The PDK used here is IHP SG13G2 with a modified .lib file: the timing, capacitance and power values were changed, while the .lef, .gds and wire RC files are unchanged. All results below are for the modified .lib, and differ from what the original PDK gives.

$ cat src/rtl/arm_if_pkg.sv
// Shared types and widths for the instruction-fetch front end.
// Used by the prefetch controller and its halfword FIFO.
package arm_if_pkg;

  localparam int HW_W   = 16;
  localparam int ADDR_W = 32;

  typedef enum logic [1:0] {
    IDLE,
    WAIT,
    DISCARD
  } fetch_state_e;

  typedef struct packed {
    logic [ADDR_W-1:0] pc;
    logic [HW_W-1:0]   hw;
  } hw_entry_t;

endpackage

$ cat src/rtl/hw_fifo.sv
// DEPTH-entry {pc, halfword} FIFO.
// Accepts up to two pushes and one pop per cycle, and a synchronous flush that overrides both.
module hw_fifo
  import arm_if_pkg::*;
#(
  parameter  int DEPTH = 4,
  localparam int PTR_W = $clog2(DEPTH),
  localparam int CNT_W = $clog2(DEPTH + 1)
) (
  input  logic              clk,
  input  logic              rst_n,
  input  logic              flush,
  input  logic [1:0]        push_n,
  input  logic [ADDR_W-1:0] push_pc0,
  input  logic [HW_W-1:0]   push_hw0,
  input  logic [ADDR_W-1:0] push_pc1,
  input  logic [HW_W-1:0]   push_hw1,
  input  logic              pop,
  output logic              head_valid,
  output logic [HW_W-1:0]   head_hw,
  output logic [ADDR_W-1:0] head_pc,
  output logic [CNT_W-1:0]  count
);

  hw_entry_t        mem_q [DEPTH];
  hw_entry_t        mem_d [DEPTH];
  logic [PTR_W-1:0] rd_ptr_q, rd_ptr_d;
  logic [PTR_W-1:0] wr_ptr_q, wr_ptr_d;
  logic [CNT_W-1:0] count_q, count_d;
  logic             do_pop;

  always_comb begin
    // NOTE: every signal gets a default first so no path through the block infers a latch.
    do_pop   = pop && (count_q != '0);
    mem_d    = mem_q;
    rd_ptr_d = rd_ptr_q;
    wr_ptr_d = wr_ptr_q;
    count_d  = count_q;
    if (flush) begin
      rd_ptr_d = '0;
      wr_ptr_d = '0;
      count_d  = '0;
    end else begin
      if (push_n != 2'd0) begin
        mem_d[wr_ptr_q].pc = push_pc0;
        mem_d[wr_ptr_q].hw = push_hw0;
      end
      if (push_n == 2'd2) begin
        mem_d[wr_ptr_q + PTR_W'(1)].pc = push_pc1;
        mem_d[wr_ptr_q + PTR_W'(1)].hw = push_hw1;
      end
      wr_ptr_d = wr_ptr_q + PTR_W'(push_n);
      if (do_pop) begin
        rd_ptr_d = rd_ptr_q + PTR_W'(1);
      end
      count_d = count_q + CNT_W'(push_n) - CNT_W'(do_pop);
    end
  end

  // NOTE: sequential state uses non-blocking assignments so all flops update from pre-edge values.
  always_ff @(posedge clk or negedge rst_n) begin
    if (!rst_n) begin
      rd_ptr_q <= '0;
      wr_ptr_q <= '0;
      count_q  <= '0;
    end else begin
      rd_ptr_q <= rd_ptr_d;
      wr_ptr_q <= wr_ptr_d;
      count_q  <= count_d;
    end
  end

  // NOTE: storage is deliberately not reset; the head outputs are forced to zero while empty instead.
  always_ff @(posedge clk) begin
    mem_q <= mem_d;
  end

  assign head_valid = (count_q != '0);
  assign head_hw    = head_valid ? mem_q[rd_ptr_q].hw : '0;
  assign head_pc    = head_valid ? mem_q[rd_ptr_q].pc : '0;
  assign count      = count_q;

endmodule

$ cat src/rtl/inst_prefetch.sv
// Instruction prefetch unit: word fetches from imem, split into Thumb halfwords,
// buffered with their PCs and presented one per cycle to the fetch stage.
module inst_prefetch
  import arm_if_pkg::*;
#(
  parameter int          DEPTH    = 4,
  parameter logic [31:0] RESET_PC = 32'h0000_0000
) (
  input  logic        clk,
  input  logic        rst,
  output logic        imem_req,
  output logic [31:0] imem_addr,
  input  logic        imem_rvalid,
  input  logic [31:0] imem_rdata,
  input  logic        br_valid,
  input  logic [31:0] br_target,
  output logic        hw_valid,
  output logic [15:0] hw_data,
  output logic [31:0] hw_pc,
  input  logic        hw_ready
);

  localparam int               CNT_W   = $clog2(DEPTH + 1);
  localparam logic [CNT_W-1:0] REQ_MAX = CNT_W'(DEPTH - 2);

  fetch_state_e state_q, state_d;
  logic [31:1]  fetch_pc_q, fetch_pc_d;
  logic         imem_req_q, imem_req_d;
  logic [31:0]  imem_addr_q, imem_addr_d;

  logic [1:0]       push_n;
  logic [31:0]      push_pc0, push_pc1;
  logic [15:0]      push_hw0, push_hw1;
  logic [CNT_W-1:0] count;
  logic [31:1]      next_word_pc;
  logic             unused_br_bit0;

  assign next_word_pc   = {fetch_pc_q[31:2] + 30'd1, 1'b0};
  assign unused_br_bit0 = br_target[0];

  always_comb begin
    state_d     = state_q;
    fetch_pc_d  = fetch_pc_q;
    imem_req_d  = 1'b0;
    imem_addr_d = imem_addr_q;
    push_n      = 2'd0;
    push_pc0    = {fetch_pc_q, 1'b0};
    push_hw0    = imem_rdata[15:0];
    push_pc1    = {fetch_pc_q[31:2], 2'b10};
    push_hw1    = imem_rdata[31:16];

    // A branch always wins: retarget, never request or push in the same cycle.
    if (br_valid) begin
      fetch_pc_d = br_target[31:1];
    end

    case (state_q)
      IDLE: begin
        if (!br_valid && (count <= REQ_MAX)) begin
          imem_req_d  = 1'b1;
          imem_addr_d = {fetch_pc_q[31:2], 2'b00};
          state_d     = WAIT;
        end
      end
      WAIT: begin
        if (br_valid) begin
          state_d = imem_rvalid ? IDLE : DISCARD;
        end else if (imem_rvalid) begin
          if (fetch_pc_q[1]) begin
            push_n   = 2'd1;
            push_hw0 = imem_rdata[31:16];
          end else begin
            push_n = 2'd2;
          end
          fetch_pc_d = next_word_pc;
          state_d    = IDLE;
        end
      end
      DISCARD: begin
        if (imem_rvalid) begin
          state_d = IDLE;
        end
      end
      default: state_d = IDLE;
    endcase
  end

  always_ff @(posedge clk or negedge rst) begin
    if (!rst) begin
      state_q     <= IDLE;
      fetch_pc_q  <= RESET_PC[31:1];
      imem_req_q  <= 1'b0;
      imem_addr_q <= '0;
    end else begin
      state_q     <= state_d;
      fetch_pc_q  <= fetch_pc_d;
      imem_req_q  <= imem_req_d;
      imem_addr_q <= imem_addr_d;
    end
  end

  assign imem_req  = imem_req_q;
  assign imem_addr = imem_addr_q;

  hw_fifo #(
    .DEPTH (DEPTH)
  ) u_fifo (
    .clk        (clk),
    .rst_n      (rst),
    .flush      (br_valid),
    .push_n     (push_n),
    .push_pc0   (push_pc0),
    .push_hw0   (push_hw0),
    .push_pc1   (push_pc1),
    .push_hw1   (push_hw1),
    .pop        (hw_ready),
    .head_valid (hw_valid),
    .head_hw    (hw_data),
    .head_pc    (hw_pc),
    .count      (count)
  );

endmodule

$ cat config.mk
export PLATFORM = ihp-sg13g2
export DESIGN_NAME = inst_prefetch
export DESIGN_NICKNAME = d
export VERILOG_FILES = /design/src/rtl/arm_if_pkg.sv /design/src/rtl/hw_fifo.sv /design/src/rtl/inst_prefetch.sv
export SDC_FILE = /design/constraint.sdc
export NUM_CORES = 1
export LEC_CHECK = 0
export BUFFER_PORTS_ARGS = -buffer_cell sg13g2_buf_2
export CORE_MARGIN = 22
export CORE_UTILIZATION = 30
export DETAILED_ROUTE_END_ITERATION = 16
export LIB_FILES = /design/modified/sg13g2_stdcell_typ_1p20V_25C.lib
export PLACE_DENSITY = 0.53
export SETUP_SLACK_MARGIN = 0.15
export SYNTH_ARGS = -nofsm -noshare
export SYNTH_HDL_FRONTEND = slang
export SYNTH_SLANG_ARGS = --single-unit
$ cat constraint.sdc
create_clock -name clk -period 3.7 [get_ports clk]
set_clock_uncertainty 0.05 [all_clocks]
set_input_delay 0.185 -clock clk [delete_from_list [all_inputs] [get_ports clk]]
set_output_delay 0.185 -clock clk [all_outputs]
set_load 0.02 [all_outputs]
$ cat ihp-sg13g2_excerpts/config.mk
# Some lines of ihp-sg13g2/config.mk
# A value set with ?= is a default, which the design's own settings replace.
export DONT_USE_CELLS += \
sg13g2_lgcp_1 \
sg13g2_sighold \
sg13g2_slgcp_1 \
sg13g2_dfrbp_2
export MIN_ROUTING_LAYER    ?= Metal2
export MAX_ROUTING_LAYER    ?= Metal5
$ cat ihp-sg13g2_excerpts/tech.lef
# Some lines of ihp-sg13g2/lef/sg13g2_tech.lef
LAYER Metal2
  TYPE ROUTING ;
  DIRECTION VERTICAL ;
  PITCH 0.48 ;
  WIDTH 0.20 ;
END Metal2
LAYER Metal3
  TYPE ROUTING ;
  DIRECTION HORIZONTAL ;
  PITCH 0.42 ;
  WIDTH 0.20 ;
END Metal3
LAYER Metal4
  TYPE ROUTING ;
  DIRECTION VERTICAL ;
  PITCH 0.48 ;
  WIDTH 0.20 ;
END Metal4
LAYER Metal5
  TYPE ROUTING ;
  DIRECTION HORIZONTAL ;
  PITCH 0.42 ;
  WIDTH 0.20 ;
END Metal5
# Some lines of ihp-sg13g2/lef/sg13g2_stdcell.lef
SITE CoreSite
  CLASS CORE ;
  SIZE 0.48 BY 3.78 ;
END CoreSite
$ cat ihp-sg13g2_excerpts/setRC.tcl
# Some lines of ihp-sg13g2/setRC.tcl
# Resistance in kohm and capacitance in pF, per um of wire. Final timing uses extracted values instead.
set_layer_rc -layer Metal2 -resistance 2.53519E-03 -capacitance 1.69121E-04
set_layer_rc -layer Metal3 -resistance 1.54329E-03 -capacitance 1.82832E-04
set_layer_rc -layer Metal4 -resistance 6.31424E-04 -capacitance 1.66454E-04
set_layer_rc -layer Metal5 -resistance 6.84051E-04 -capacitance 8.57431E-05
set_wire_rc -signal -resistance 2.07259E-03 -capacitance 1.73072E-04
set_wire_rc -clock -resistance 2.48603E-03 -capacitance 1.44812E-04
$ cat ihp-sg13g2_excerpts/modified/cells.lib
/* Modified .lib (not the original IHP SG13G2 values) */
/* An excerpt, not the whole library; the values are the modified ones that the flow read. Cells:
   for some kinds of gate, the type with the most total area after synthesis. Some cells of the
   worst setup path after layout are included. Delay tables are given for some arcs of that path,
   cut to the rows and columns near its slews and loads. Where several tables fit an arc's edges,
   the slowest sets its delay; tables that set no delay on this path are left out. Further tables
   are examples, with their first few index points only. Other cells, attributes and tables are
   omitted. */
/* /design/modified/sg13g2_stdcell_typ_1p20V_25C.lib (modified) */
library (sg13g2_stdcell_typ_1p20V_25C) {
  delay_model : table_lookup;
  capacitive_load_unit (1,pf);
  leakage_power_unit : "1pW";
  time_unit : "1ns";
  voltage_unit : "1V";
  nom_voltage : 1.2;
  power_lut_template (POWER_7x7ds1) {
    variable_1 : input_transition_time;
    variable_2 : total_output_net_capacitance;
  }
  lu_table_template (TIMING_DELAY_7x7ds1) {
    variable_1 : input_net_transition;
    variable_2 : total_output_net_capacitance;
  }
  power_lut_template (passive_POWER_7x1ds1) {
    variable_1 : input_transition_time;
  }
  cell (sg13g2_a22oi_1) {
    area : 10.8486;
    cell_leakage_power : 165.249;
    pin (Y) {
      direction : "output";
      function : "!((A1*A2)+(B1*B2))";
      timing () {
        related_pin : "A1";
        timing_sense : negative_unate;
        timing_type : combinational;
        cell_rise (TIMING_DELAY_7x7ds1) {
          index_1 ("0.0186, 0.0966, 0.174");
          index_2 ("0.001, 0.0234");
          values ( \
            "0.0567791, 0.194827", \
            "0.0861294, 0.229799", \
            "0.103583, 0.258908" \
          );
        }
      }
    }
    pin (A1) {
      direction : "input";
      capacitance : 0.00294843;
      rise_capacitance : 0.00292654;
      fall_capacitance : 0.00297032;
    }
    pin (A2) {
      direction : "input";
      capacitance : 0.00294091;
      rise_capacitance : 0.00298971;
      fall_capacitance : 0.00289211;
    }
    pin (B1) {
      direction : "input";
      capacitance : 0.00288598;
      rise_capacitance : 0.0030163;
      fall_capacitance : 0.00275567;
    }
    pin (B2) {
      direction : "input";
      capacitance : 0.00286462;
      rise_capacitance : 0.00292485;
      fall_capacitance : 0.0028044;
    }
  }
  cell (sg13g2_and2_1) {
    area : 9.072;
    cell_leakage_power : 165.132;
    pin (X) {
      direction : "output";
      function : "(A*B)";
      timing () {
        related_pin : "A";
        timing_sense : positive_unate;
        timing_type : combinational;
        cell_rise (TIMING_DELAY_7x7ds1) {
          index_1 ("0.0186, 0.0966, 0.174");
          index_2 ("0.001, 0.0234, 0.039");
          values ( \
            "0.078231, 0.159397, 0.210966", \
            "0.116215, 0.198529, 0.250009", \
            "0.141141, 0.22443, 0.276177" \
          );
        }
      }
    }
    pin (A) {
      direction : "input";
      capacitance : 0.00244086;
      rise_capacitance : 0.0024426;
      fall_capacitance : 0.00243911;
    }
    pin (B) {
      direction : "input";
      capacitance : 0.00243468;
      rise_capacitance : 0.00248592;
      fall_capacitance : 0.00238343;
    }
  }
  cell (sg13g2_buf_1) {
    area : 7.2576;
    cell_leakage_power : 69.4997;
    pin (X) {
      direction : "output";
      function : "A";
      timing () {
        related_pin : "A";
        timing_sense : positive_unate;
        timing_type : combinational;
        cell_rise (TIMING_DELAY_7x7ds1) {
          index_1 ("0.0186, 0.0966, 0.174");
          index_2 ("0.001, 0.0234, 0.039, 0.0648");
          values ( \
            "0.05318, 0.123387, 0.170013, 0.246976", \
            "0.0887825, 0.159674, 0.206376, 0.283218", \
            "0.111053, 0.182734, 0.229347, 0.306319" \
          );
        }
      }
    }
    pin (A) {
      direction : "input";
      capacitance : 0.0024671;
      rise_capacitance : 0.00249908;
      fall_capacitance : 0.00243511;
    }
  }
  cell (sg13g2_dfrbpq_1) {
    area : 48.9888;
    cell_leakage_power : 382.887;
    pin (Q) {
      direction : "output";
      function : "IQ";
      timing () {
        related_pin : "CLK";
        timing_sense : non_unate;
        timing_type : rising_edge;
        cell_rise (TIMING_DELAY_7x7ds1) {
          index_1 ("0.0186, 0.0966");
          index_2 ("0.001, 0.0234, 0.039");
          values ( \
            "0.178196, 0.252574, 0.301954", \
            "0.221027, 0.29606, 0.345573" \
          );
        }
      }
    }
    pin (CLK) {
      direction : "input";
      capacitance : 0.00268659;
      rise_capacitance : 0.00288027;
      fall_capacitance : 0.00246063;
      internal_power () {
        rise_power (passive_POWER_7x1ds1) {
          index_1 ("0.0186, 0.0966, 0.174");
          values ( \
            "0.0082851, 0.00799537, 0.00801517" \
          );
        }
      }
    }
    pin (D) {
      direction : "input";
      capacitance : 0.00137703;
      rise_capacitance : 0.00136724;
      fall_capacitance : 0.00138683;
    }
    pin (RESET_B) {
      direction : "input";
      capacitance : 0.00493406;
      rise_capacitance : 0.00494369;
      fall_capacitance : 0.00492603;
    }
    ff (IQ,IQN) {
      clear : "RESET_B'";
      clocked_on : "CLK";
      next_state : "D";
    }
  }
  cell (sg13g2_inv_1) {
    area : 5.4432;
    cell_leakage_power : 76.8639;
    pin (Y) {
      direction : "output";
      function : "!(A)";
      timing () {
        related_pin : "A";
        timing_sense : negative_unate;
        timing_type : combinational;
        cell_rise (TIMING_DELAY_7x7ds1) {
          index_1 ("0.0186, 0.0966");
          index_2 ("0.001, 0.0234, 0.039");
          values ( \
            "0.0240607, 0.0993294, 0.14992", \
            "0.0466051, 0.149033, 0.20164" \
          );
        }
      }
    }
    pin (A) {
      direction : "input";
      capacitance : 0.00235131;
      rise_capacitance : 0.00239374;
      fall_capacitance : 0.00230888;
    }
  }
  cell (sg13g2_mux2_1) {
    area : 18.144;
    cell_leakage_power : 165.047;
    pin (X) {
      direction : "output";
      function : "(!S*A0)+(S*A1)";
      internal_power () {
        related_pin : "S";
        rise_power (POWER_7x7ds1) {
          index_1 ("0.0186, 0.0966, 0.174");
          index_2 ("0.001, 0.0234");
          values ( \
            "0.00771525, 0.00803876", \
            "0.00763762, 0.00794472", \
            "0.0076111, 0.00785802" \
          );
        }
      }
    }
    pin (A0) {
      direction : "input";
      capacitance : 0.00236347;
      rise_capacitance : 0.00239956;
      fall_capacitance : 0.00232737;
    }
    pin (A1) {
      direction : "input";
      capacitance : 0.00245192;
      rise_capacitance : 0.00248787;
      fall_capacitance : 0.00241597;
    }
    pin (S) {
      direction : "input";
      capacitance : 0.00429276;
      rise_capacitance : 0.0043321;
      fall_capacitance : 0.00425343;
    }
  }
  cell (sg13g2_mux2_2) {
    area : 19.9584;
    pin (X) {
      direction : "output";
      function : "(!S*A0)+(S*A1)";
      timing () {
        related_pin : "S";
        timing_sense : negative_unate;
        timing_type : combinational;
        when : "(A0 * !A1)";
        cell_fall (TIMING_DELAY_7x7ds1) {
          index_1 ("0.0966, 0.174, 0.3294");
          index_2 ("0.001, 0.0468, 0.078");
          values ( \
            "0.303508, 0.427296, 0.486705", \
            "0.33696, 0.460443, 0.520114", \
            "0.385068, 0.508482, 0.567853" \
          );
        }
      }
    }
    pin (A0) {
      direction : "input";
      capacitance : 0.00235627;
      rise_capacitance : 0.00238982;
      fall_capacitance : 0.00232271;
    }
    pin (A1) {
      direction : "input";
      capacitance : 0.00244398;
      rise_capacitance : 0.00247765;
      fall_capacitance : 0.00241031;
    }
    pin (S) {
      direction : "input";
      capacitance : 0.00428585;
      rise_capacitance : 0.00432531;
      fall_capacitance : 0.00424639;
    }
  }
  cell (sg13g2_nand2_1) {
    area : 7.2576;
    cell_leakage_power : 76.3709;
    pin (Y) {
      direction : "output";
      function : "!(A*B)";
      internal_power () {
        related_pin : "B";
        rise_power (POWER_7x7ds1) {
          index_1 ("0.0186, 0.0966, 0.174");
          index_2 ("0.001, 0.0234");
          values ( \
            "0.00203324, 0.00218702", \
            "0.00187423, 0.00204513", \
            "0.00199549, 0.00198085" \
          );
        }
      }
    }
    pin (A) {
      direction : "input";
      capacitance : 0.00245304;
      rise_capacitance : 0.00248849;
      fall_capacitance : 0.00241759;
    }
    pin (B) {
      direction : "input";
      capacitance : 0.0025314;
      rise_capacitance : 0.00263163;
      fall_capacitance : 0.00243117;
    }
  }
  cell (sg13g2_nand3_1) {
    area : 9.072;
    pin (Y) {
      direction : "output";
      function : "!(A*B*C)";
      timing () {
        related_pin : "C";
        timing_sense : negative_unate;
        timing_type : combinational;
        cell_fall (TIMING_DELAY_7x7ds1) {
          index_1 ("0.0966, 0.174");
          index_2 ("0.0234, 0.039");
          values ( \
            "0.38711, 0.54874", \
            "0.432817, 0.596577" \
          );
        }
      }
    }
    pin (A) {
      direction : "input";
      capacitance : 0.0024478;
      rise_capacitance : 0.00247838;
      fall_capacitance : 0.00241723;
    }
    pin (B) {
      direction : "input";
      capacitance : 0.00255807;
      rise_capacitance : 0.00264767;
      fall_capacitance : 0.00246846;
    }
    pin (C) {
      direction : "input";
      capacitance : 0.00253229;
      rise_capacitance : 0.00263521;
      fall_capacitance : 0.00242938;
    }
  }
  cell (sg13g2_nor2_1) {
    area : 7.2576;
    cell_leakage_power : 65.5096;
    pin (Y) {
      direction : "output";
      function : "!(A+B)";
    }
    pin (A) {
      direction : "input";
      capacitance : 0.00316231;
      rise_capacitance : 0.00313267;
      fall_capacitance : 0.00319195;
    }
    pin (B) {
      direction : "input";
      capacitance : 0.00303582;
      rise_capacitance : 0.00311248;
      fall_capacitance : 0.00295915;
    }
  }
  cell (sg13g2_nor2b_2) {
    area : 12.7008;
    pin (Y) {
      direction : "output";
      function : "!(A+!B_N)";
      timing () {
        related_pin : "B_N";
        timing_sense : positive_unate;
        timing_type : combinational;
        cell_rise (TIMING_DELAY_7x7ds1) {
          index_1 ("0.0186, 0.0966");
          index_2 ("0.001, 0.0468, 0.078");
          values ( \
            "0.130405, 0.35521, 0.504275", \
            "0.193529, 0.418531, 0.568069" \
          );
        }
      }
    }
    pin (A) {
      direction : "input";
      capacitance : 0.00589852;
      rise_capacitance : 0.0060611;
      fall_capacitance : 0.00573594;
    }
    pin (B_N) {
      direction : "input";
      capacitance : 0.00278769;
      rise_capacitance : 0.00283402;
      fall_capacitance : 0.00274136;
    }
  }
  cell (sg13g2_o21ai_1) {
    area : 9.072;
    cell_leakage_power : 97.5128;
    pin (Y) {
      direction : "output";
      function : "!((A1+A2)*B1)";
      timing () {
        related_pin : "A1";
        timing_sense : negative_unate;
        timing_type : combinational;
        cell_rise (TIMING_DELAY_7x7ds1) {
          index_1 ("0.0186, 0.0966, 0.174");
          index_2 ("0.001, 0.0234");
          values ( \
            "0.110957, 0.371221", \
            "0.158278, 0.425013", \
            "0.189047, 0.47105" \
          );
        }
      }
    }
    pin (A1) {
      direction : "input";
      capacitance : 0.00333783;
      rise_capacitance : 0.00342954;
      fall_capacitance : 0.00324613;
    }
    pin (A2) {
      direction : "input";
      capacitance : 0.00330719;
      rise_capacitance : 0.00349226;
      fall_capacitance : 0.00312212;
    }
    pin (B1) {
      direction : "input";
      capacitance : 0.00317753;
      rise_capacitance : 0.00326662;
      fall_capacitance : 0.00308844;
    }
  }
  cell (sg13g2_or3_1) {
    area : 12.7008;
    cell_leakage_power : 97.5384;
    pin (X) {
      direction : "output";
      function : "(A+B+C)";
      timing () {
        related_pin : "A";
        timing_sense : positive_unate;
        timing_type : combinational;
        cell_rise (TIMING_DELAY_7x7ds1) {
          index_1 ("0.0186, 0.0966, 0.174");
          index_2 ("0.001, 0.0234");
          values ( \
            "0.100062, 0.204905", \
            "0.163435, 0.268889", \
            "0.20652, 0.313667" \
          );
        }
      }
    }
    pin (A) {
      direction : "input";
      capacitance : 0.00243858;
      rise_capacitance : 0.00244852;
      fall_capacitance : 0.00242864;
    }
    pin (B) {
      direction : "input";
      capacitance : 0.00237597;
      rise_capacitance : 0.00241052;
      fall_capacitance : 0.00234143;
    }
    pin (C) {
      direction : "input";
      capacitance : 0.0022589;
      rise_capacitance : 0.00234943;
      fall_capacitance : 0.00216837;
    }
  }
  cell (sg13g2_tiehi) {
    area : 7.2576;
    cell_leakage_power : 38.3236;
    pin (L_HI) {
      direction : "output";
      function : "1";
    }
  }
  cell (sg13g2_xor2_1) {
    area : 14.5152;
    cell_leakage_power : 127.524;
    pin (X) {
      direction : "output";
      function : "(A^B)";
      timing () {
        related_pin : "A";
        timing_sense : non_unate;
        timing_type : combinational;
        cell_rise (TIMING_DELAY_7x7ds1) {
          index_1 ("0.0186, 0.0966, 0.174");
          index_2 ("0.001, 0.0234, 0.039");
          values ( \
            "0.0763441, 0.247867, 0.365343", \
            "0.113541, 0.290897, 0.408755", \
            "0.136305, 0.327119, 0.445964" \
          );
        }
      }
    }
    pin (A) {
      direction : "input";
      capacitance : 0.00442386;
      rise_capacitance : 0.00447651;
      fall_capacitance : 0.0043712;
    }
    pin (B) {
      direction : "input";
      capacitance : 0.00395442;
      rise_capacitance : 0.00401691;
      fall_capacitance : 0.00389193;
    }
  }
}
# results with the modified .lib
=== Word level (Yosys, flattened, before mapping) ===
Index checks and enable logic that the tools add are counted.

* Register bits: 263
* Output and inout bits: 82
* Logic and storage cells: 87

* Add/subtract/negate cells: 6
* Magnitude comparators: 6
* Equal/unequal tests: 4
* Muxes and demuxes: 43
* Bitwise operators: 3
* Reductions and logical operators: 10

{| class="wikitable"
|+ Operators with widths
! cell !! count
|-
| bitwise mux 192 bit || 4
|-
| two-way mux 192 bit || 3
|-
| demux 48 bit (select 2 bit) || 4
|-
| two-way mux 48 bit || 4
|-
| two-way mux 31 bit || 4
|-
| two-way mux 16 bit || 7
|-
| binary-select mux 48 bit (select 2 bit) || 1
|-
| two-way mux 32 bit || 1
|-
| adder 30 x 1 -> 30 bit (second input constant) || 1
|-
| two-way mux 2 bit || 11
|-
| >= comparator 3 bit (second input constant) || 3
|-
| inverter 2 -> 3 bit || 3
|-
| < comparator 3 x 1 -> 1 bit (second input constant) || 2
|-
| one-hot mux 2 bit (3 select lines) || 1
|-
| adder 2 x 1 -> 2 bit (second input constant) || 2
|-
| equality test 2 bit (second input constant) || 2
|-
| logical AND 1 bit || 4
|-
| nonzero test 2 bit || 2
|-
| adder 3 x 2 -> 3 bit || 1
|-
| less-or-equal comparator 3 x 2 -> 1 bit (second input constant) || 1
|-
| two-way mux 3 bit || 1
|-
| nonzero test 3 bit || 1
|-
| subtractor 3 x 1 -> 3 bit || 1
|-
| adder 2 bit || 1
|-
| 6 further kinds || 7
|}

=== Longest topological paths before layout ===
* Word-level depth: 12
* Gate-level depth with buffers: 9
* Depth with buffers taken out: 5

=== By module ===
Synthesis repeated with hierarchy kept, for this count alone.

* Cells, all modules: 1156
* Area total of the unflattened synthesis: 26818.4 µm²

{| class="wikitable"
|+ Modules (own cells, without submodules)
! module !! times used !! cells each !! area each (µm²)
|-
| hw_fifo || 1 || 808 || 20631.5
|-
| inst_prefetch || 1 || 348 || 6186.9
|}

=== Least setup slack after synthesis ===
Ideal clock, no wire load.

* Path type: register -> register
* Start point: register state_q[1]
* End point: register fetch_pc_q[30] (netlist name)
* Data arrival time: 1663 ps
* Data required time: 3514 ps
* Setup slack: 1851 ps
* Stages on the path, launching flop included: 7
* Buffers on the path: 1
* Clock period less this slack: 1849 ps
* Cell sequence: dfrbpq_1 -> nand3b_1 -> buf_8 -> or4_1 -> nor4_1 -> mux2_1 -> a21o_1

* Word-level cells in the longest chain between the ends: 2

{| class="wikitable"
|+ RTL lines
! element !! RTL line !! RTL
|-
| from (decl) || inst_prefetch.sv:26 || <nowiki>fetch_state_e state_q, state_d;</nowiki>
|-
| from (signal assigned) || inst_prefetch.sv:95 || <nowiki>state_q <= state_d;</nowiki>
|-
| equality test 2 x 1 -> 1 bit || inst_prefetch.sv:57 || <nowiki>case (state_q)</nowiki>
|-
| two-way mux 31 bit || inst_prefetch.sv:57 ||
|-
| via fetch_pc_d, one bit || inst_prefetch.sv:27 || <nowiki>logic [31:1] fetch_pc_q, fetch_pc_d;</nowiki>
|-
| to (signal assigned) || inst_prefetch.sv:91 || <nowiki>fetch_pc_q <= RESET_PC[31:1];</nowiki>
|-
| to (signal assigned) || inst_prefetch.sv:96 || <nowiki>fetch_pc_q <= fetch_pc_d;</nowiki>
|-
| to (decl) || inst_prefetch.sv:27 ||
|}

The timed path passes the listed nets, and every way through them passes these cells.
A chain may end at the register's enable or synchronous reset.

=== Worst setup path in the final report ===
* Start point: register state_q[0]
* End point: register u_fifo.mem_q[173] (netlist name)

* Word-level cells in the longest chain between the ends: 8
* Elaborated cells between the ends (all ways): 9
* Classes of those cells: eq/ne: 2; mux: 6; reduce/logical: 1

{| class="wikitable"
|+ RTL lines
! element !! RTL line !! RTL
|-
| equality test 2 x 1 -> 1 bit (*) || inst_prefetch.sv:57 ||
|-
| two-way mux 2 bit (*) || inst_prefetch.sv:57 ||
|-
| nonzero test 2 bit || hw_fifo.sv:44 || <nowiki>if (push_n != 2'd0) begin</nowiki>
|-
| two-way mux 192 bit || hw_fifo.sv:44 ||
|-
| two-way mux 192 bit || hw_fifo.sv:39 || <nowiki>if (flush) begin</nowiki>
|-
| bitwise mux 192 bit || hw_fifo.sv:49 || <nowiki>mem_d[wr_ptr_q + PTR_W'(1)].pc = push_pc1;</nowiki>
|-
| bitwise mux 192 bit || hw_fifo.sv:50 || <nowiki>mem_d[wr_ptr_q + PTR_W'(1)].hw = push_hw1;</nowiki>
|-
| two-way mux 192 bit (*) || hw_fifo.sv:48 || <nowiki>if (push_n == 2'd2) begin</nowiki>
|-
| to (signal assigned) || hw_fifo.sv:75 || <nowiki>mem_q <= mem_d;</nowiki>
|-
| to (decl) || hw_fifo.sv:25 || <nowiki>hw_entry_t mem_q [DEPTH];</nowiki>
|}

Every way passes the cells marked *; elsewhere a longest branch is shown, timed or not. The select of a mux whose other input is x is not followed.

=== Cells and area after synthesis, for the excerpt's cell types ===
{| class="wikitable"
|+ Cells by type
! cell type !! count !! area (µm²)
|-
| dfrbpq_1 || 263 || 12884.1
|-
| mux2_1 || 153 || 2776.0
|-
| nand2_1 || 118 || 856.4
|-
| o21ai_1 || 68 || 616.9
|-
| a22oi_1 || 53 || 575.0
|-
| and2_1 || 62 || 562.5
|-
| buf_1 || 67 || 486.3
|-
| xor2_1 || 23 || 333.8
|-
| inv_1 || 43 || 234.1
|-
| nor2_1 || 30 || 217.7
|-
| nand3_1 || 15 || 136.1
|-
| mux2_2 || 5 || 99.8
|-
| or3_1 || 2 || 25.4
|-
| nor2b_2 || 1 || 12.7
|-
| tiehi || 1 || 7.3
|-
| other types (25) || 180 || 3634.2
|-
| total || 1084 || 23458.2
|}

=== Slew, load and delay along the final worst setup path ===
Extracted parasitics: loads include the wires, and delays are computed at the effective capacitance, not at the whole load.

* Path type: register -> register
* Launch clock arrival: 0.2921 ns

{| class="wikitable"
|+ Arcs
! cell type !! timing arc !! edges !! input wire delay (ns) !! input slew (ns) !! load (pF) !! cell delay (ns)
|-
| dfrbpq_1 || CLK -> Q || rise -> rise || 0.0000 || 0.0276 || 0.0141 || 0.2267
|-
| nor2b_2 || B_N -> Y || rise -> rise || 0.0001 || 0.0751 || 0.0186 || 0.2627
|-
| nand3_1 || C -> Y || rise -> fall || 0.0002 || 0.1610 || 0.0364 || 0.5612
|-
| nor2_1 || A -> Y || fall -> rise || 0.0006 || 0.5464 || 0.0411 || 0.7532
|-
| buf_2 || A -> X || rise -> rise || 0.0011 || 0.6561 || 0.0512 || 0.3158
|-
| buf_1 || A -> X || rise -> rise || 0.0018 || 0.1272 || 0.0309 || 0.1909
|-
| mux2_2 || S -> X || rise -> fall || 0.0004 || 0.1412 || 0.0028 || 0.3277
|}

* Data arrival time: 2.9346 ns
* Data required time: 3.7986 ns
* Setup slack: 0.8640 ns

# results with the modified .lib
==> qor.csv <==
metric,value,unit
clock-sinks,263,
fill_cells,4783,
rows,73,
tightest_slew,0.705,ns
fin_crit,2.84,ns
postCtsSetupBuffers,0,
fmax,353,MHz
synthCells,1084,
remaining_drc_errors,0,
yosysTopAreaCellShare,54.9,%
max_slew_margin,71.9,%
grt_pass1_vias,9693,
n_tap_cell,0,
initial_core_util,30.4,%
die_h,324,um
drt-pass1-iter-count,4,
dieWidth,324,um
finalSetupViolations,0,
synth_area,0.0235,sq mm
final_max_slew_viol_count,0,
cp.required,3.80,ns
ys_ff_latch,263,
cts_made_buffers,42,
worstPathMaxFanout,8,
worst-setup-path-type,flop to flop,
drive_gt1_share,14.7,%
grt_overflow_total,0,
tritoncts,built,
dp.final_hpwl,38.0,mm
drt-metal2-wl,26.2,mm
outcome,completed,
p_leak,2160,nW
grt.total_usage,6.21,%
vias,8802,
clk_path_buf_depth,3,
maxCapViolations,0,
core,0.0771,sq mm
antenna_found_initial,0,
io_pins,151,
power.density,296,mW/mm^2
yosysSeqAreaShare,54.9,%
final_nets,1544,
synth_area_leader_cell,dfrbpq_1,
via_per_inst,5.94,
routed-wl-metal3,23.3,mm
yosysWarnings,1,
final_cell_mix,"dfrbpq_1 (263), tiehi (192), mux2_1 (153), buf_2 (153), nand2_1 (118)",
rsz0062_at_grt,false,
diodes,0,
start_kind,flop,
htreeDepth,3,
ys_dominant_reg_cell,dfrbpq_1,
drv_fanout,0,
synth_area_leaders,"dfrbpq_1 (55%), mux2_1 (12%), mux4_1 (7.8%)",
post_cts_resized,0,
grt_start_max_net_pins,9,
path_clk_slew,0.03,ns
wl_metal4,438,um
hold_viol_final,0,
fin_tns_setup,0,ns
root_buffer,buf_16,
ys_types,40,
cts_hold_buffers,0,
power,0.00830,W
grt_pass1_wl,73.9,mm
finalWirelength,49.9,mm
clkLatencyLatePin,0.29,ns
peakVddDrop,0.00739,V
drt_iter0_drc,306,
numPortBuffers,147,
cp_data_arrival_time,2.93,ns
dieArea,0.105,sq mm
wl_per_cell,33.7,um
areaGrowthSynthToFinish,19.7,%
final_common_cell,dfrbpq_1,
synth_area_per_cell,21.6,sq um
ant_nets,0,
cp-end-kind,flop,
finalCritPeriodShare,76.6,%
hold_path.class,primary input to flop,
place_congestion,0.507,
## metrics by stage
step / instances / hold slack [ns] / util (%) / worst slack [ns] / cell area, sq um
after floorplan: 1276 / 0.212 / - / 1.85 / 24900
after global placement: 1431 / 0.257 / 33.5 / 0.839 / 25900
after detailed placement: 1431 / 0.261 / 33.5 / 0.795 / 25900
after CTS: 1481 / 0.00370 / 36.4 / 0.785 / 28100
after global routing: 1481 / 0.0238 / 36.4 / 0.526 / 28100
final: 1481 / 0.0394 / 36.4 / 0.864 / 28100
## critical path, stage by stage (launching register included)
cell,delay [ns]
dfrbpq_1,0.23
nor2b_2,0.26
nand3_1,0.56
nor2_1,0.75
buf_2,0.32
buf_1,0.19
mux2_2,0.33
## synth_stat cells, types with 2 or more instances
| cell type | number |
|---|---|
| o21ai_1 | 68 |
| or3_1 | 2 |
| nand3b_1 | 2 |
| inv_1 | 43 |
| buf_2 | 18 |
| mux2_1 | 153 |
| nand4_1 | 13 |
| buf_8 | 12 |
| buf_4 | 7 |
| dfrbpq_1 | 263 |
| and4_1 | 4 |
| a21oi_1 | 11 |
| buf_1 | 67 |
| and2_1 | 62 |
| xnor2_1 | 12 |
| a22oi_1 | 53 |
| nor3_2 | 4 |
| and3_1 | 4 |
| nand3_1 | 15 |
| nor4_1 | 5 |
| nor3_1 | 3 |
| a221oi_1 | 11 |
| xor2_1 | 23 |
| mux2_2 | 5 |
| nor2_1 | 30 |
| nor4_2 | 3 |
| nand2b_1 | 5 |
| nor2b_1 | 8 |
| nand2_1 | 118 |
| buf_16 | 3 |
| mux4_1 | 48 |
## kinds of logic after synthesis
| family | synth area share (%) |
|---|---|
| AOI/OAI and AO/OA | 6.24 |
| other | 0.0619 |
| DFF | 54.9 |
| buffers and inverters | 6.09 |
| xor gates and xnor gates | 2.17 |
| and+or+nand+nor | 10.5 |
| muxes | 20.1 |
## cell type report
cell class / instances / area [sq um] / area share [%]
Multi-Input combinational cell: 667 / 9130 / 32.5
Sequential cell: 263 / 12900 / 45.9
Timing Repair Buffer: 263 / 2180 / 7.78
Inverter: 44 / 245 / 0.872
Clock buffer: 50 / 2230 / 7.95
Tie cell: 194 / 1410 / 5.01
## registers in the layout (all words and copies together), names as in the netlist
name / count
imem_addr: 30
u_fifo.mem_q: 192
u_fifo.rd_ptr_q: 2
u_fifo.count: 3
imem_req: 1
u_fifo.wr_ptr_q: 2
state_q: 2
fetch_pc_q: 31
## report_power, final
part / internal [W] / switching (W) / total [W]
logic: 0.000893 / 0.000898 / 0.00179
registers: 0.00383 / 0.000315 / 0.00414
clock network: 0.00143 / 0.000941 / 0.00237
## worst paths after layout
kind,slack (ns),from,to,depth (start not counted)
worst max-delay path,0.86,state_q[0],u_fifo.mem_q[173],6
worst min-delay path,0.04,imem_rvalid,state_q[1],2
worst max register to register,0.86,state_q[0],u_fifo.mem_q[173],6
worst min register to register,0.26,u_fifo.mem_q[16],u_fifo.mem_q[16],1
max in group asynchronous,2.56,rst,u_fifo.wr_ptr_q[1],4
min in group asynchronous,0.14,rst,fetch_pc_q[9],1
## metal layers
layer	vias up	part of all wire [%]	global-route usage, %
Metal4	0	0.88	0
Metal1	4650	-	-
Metal2	4083	52	14.8
Metal5	-	0	0
Metal3	69	47	10.5
Power figures use the tool's default switching activity.
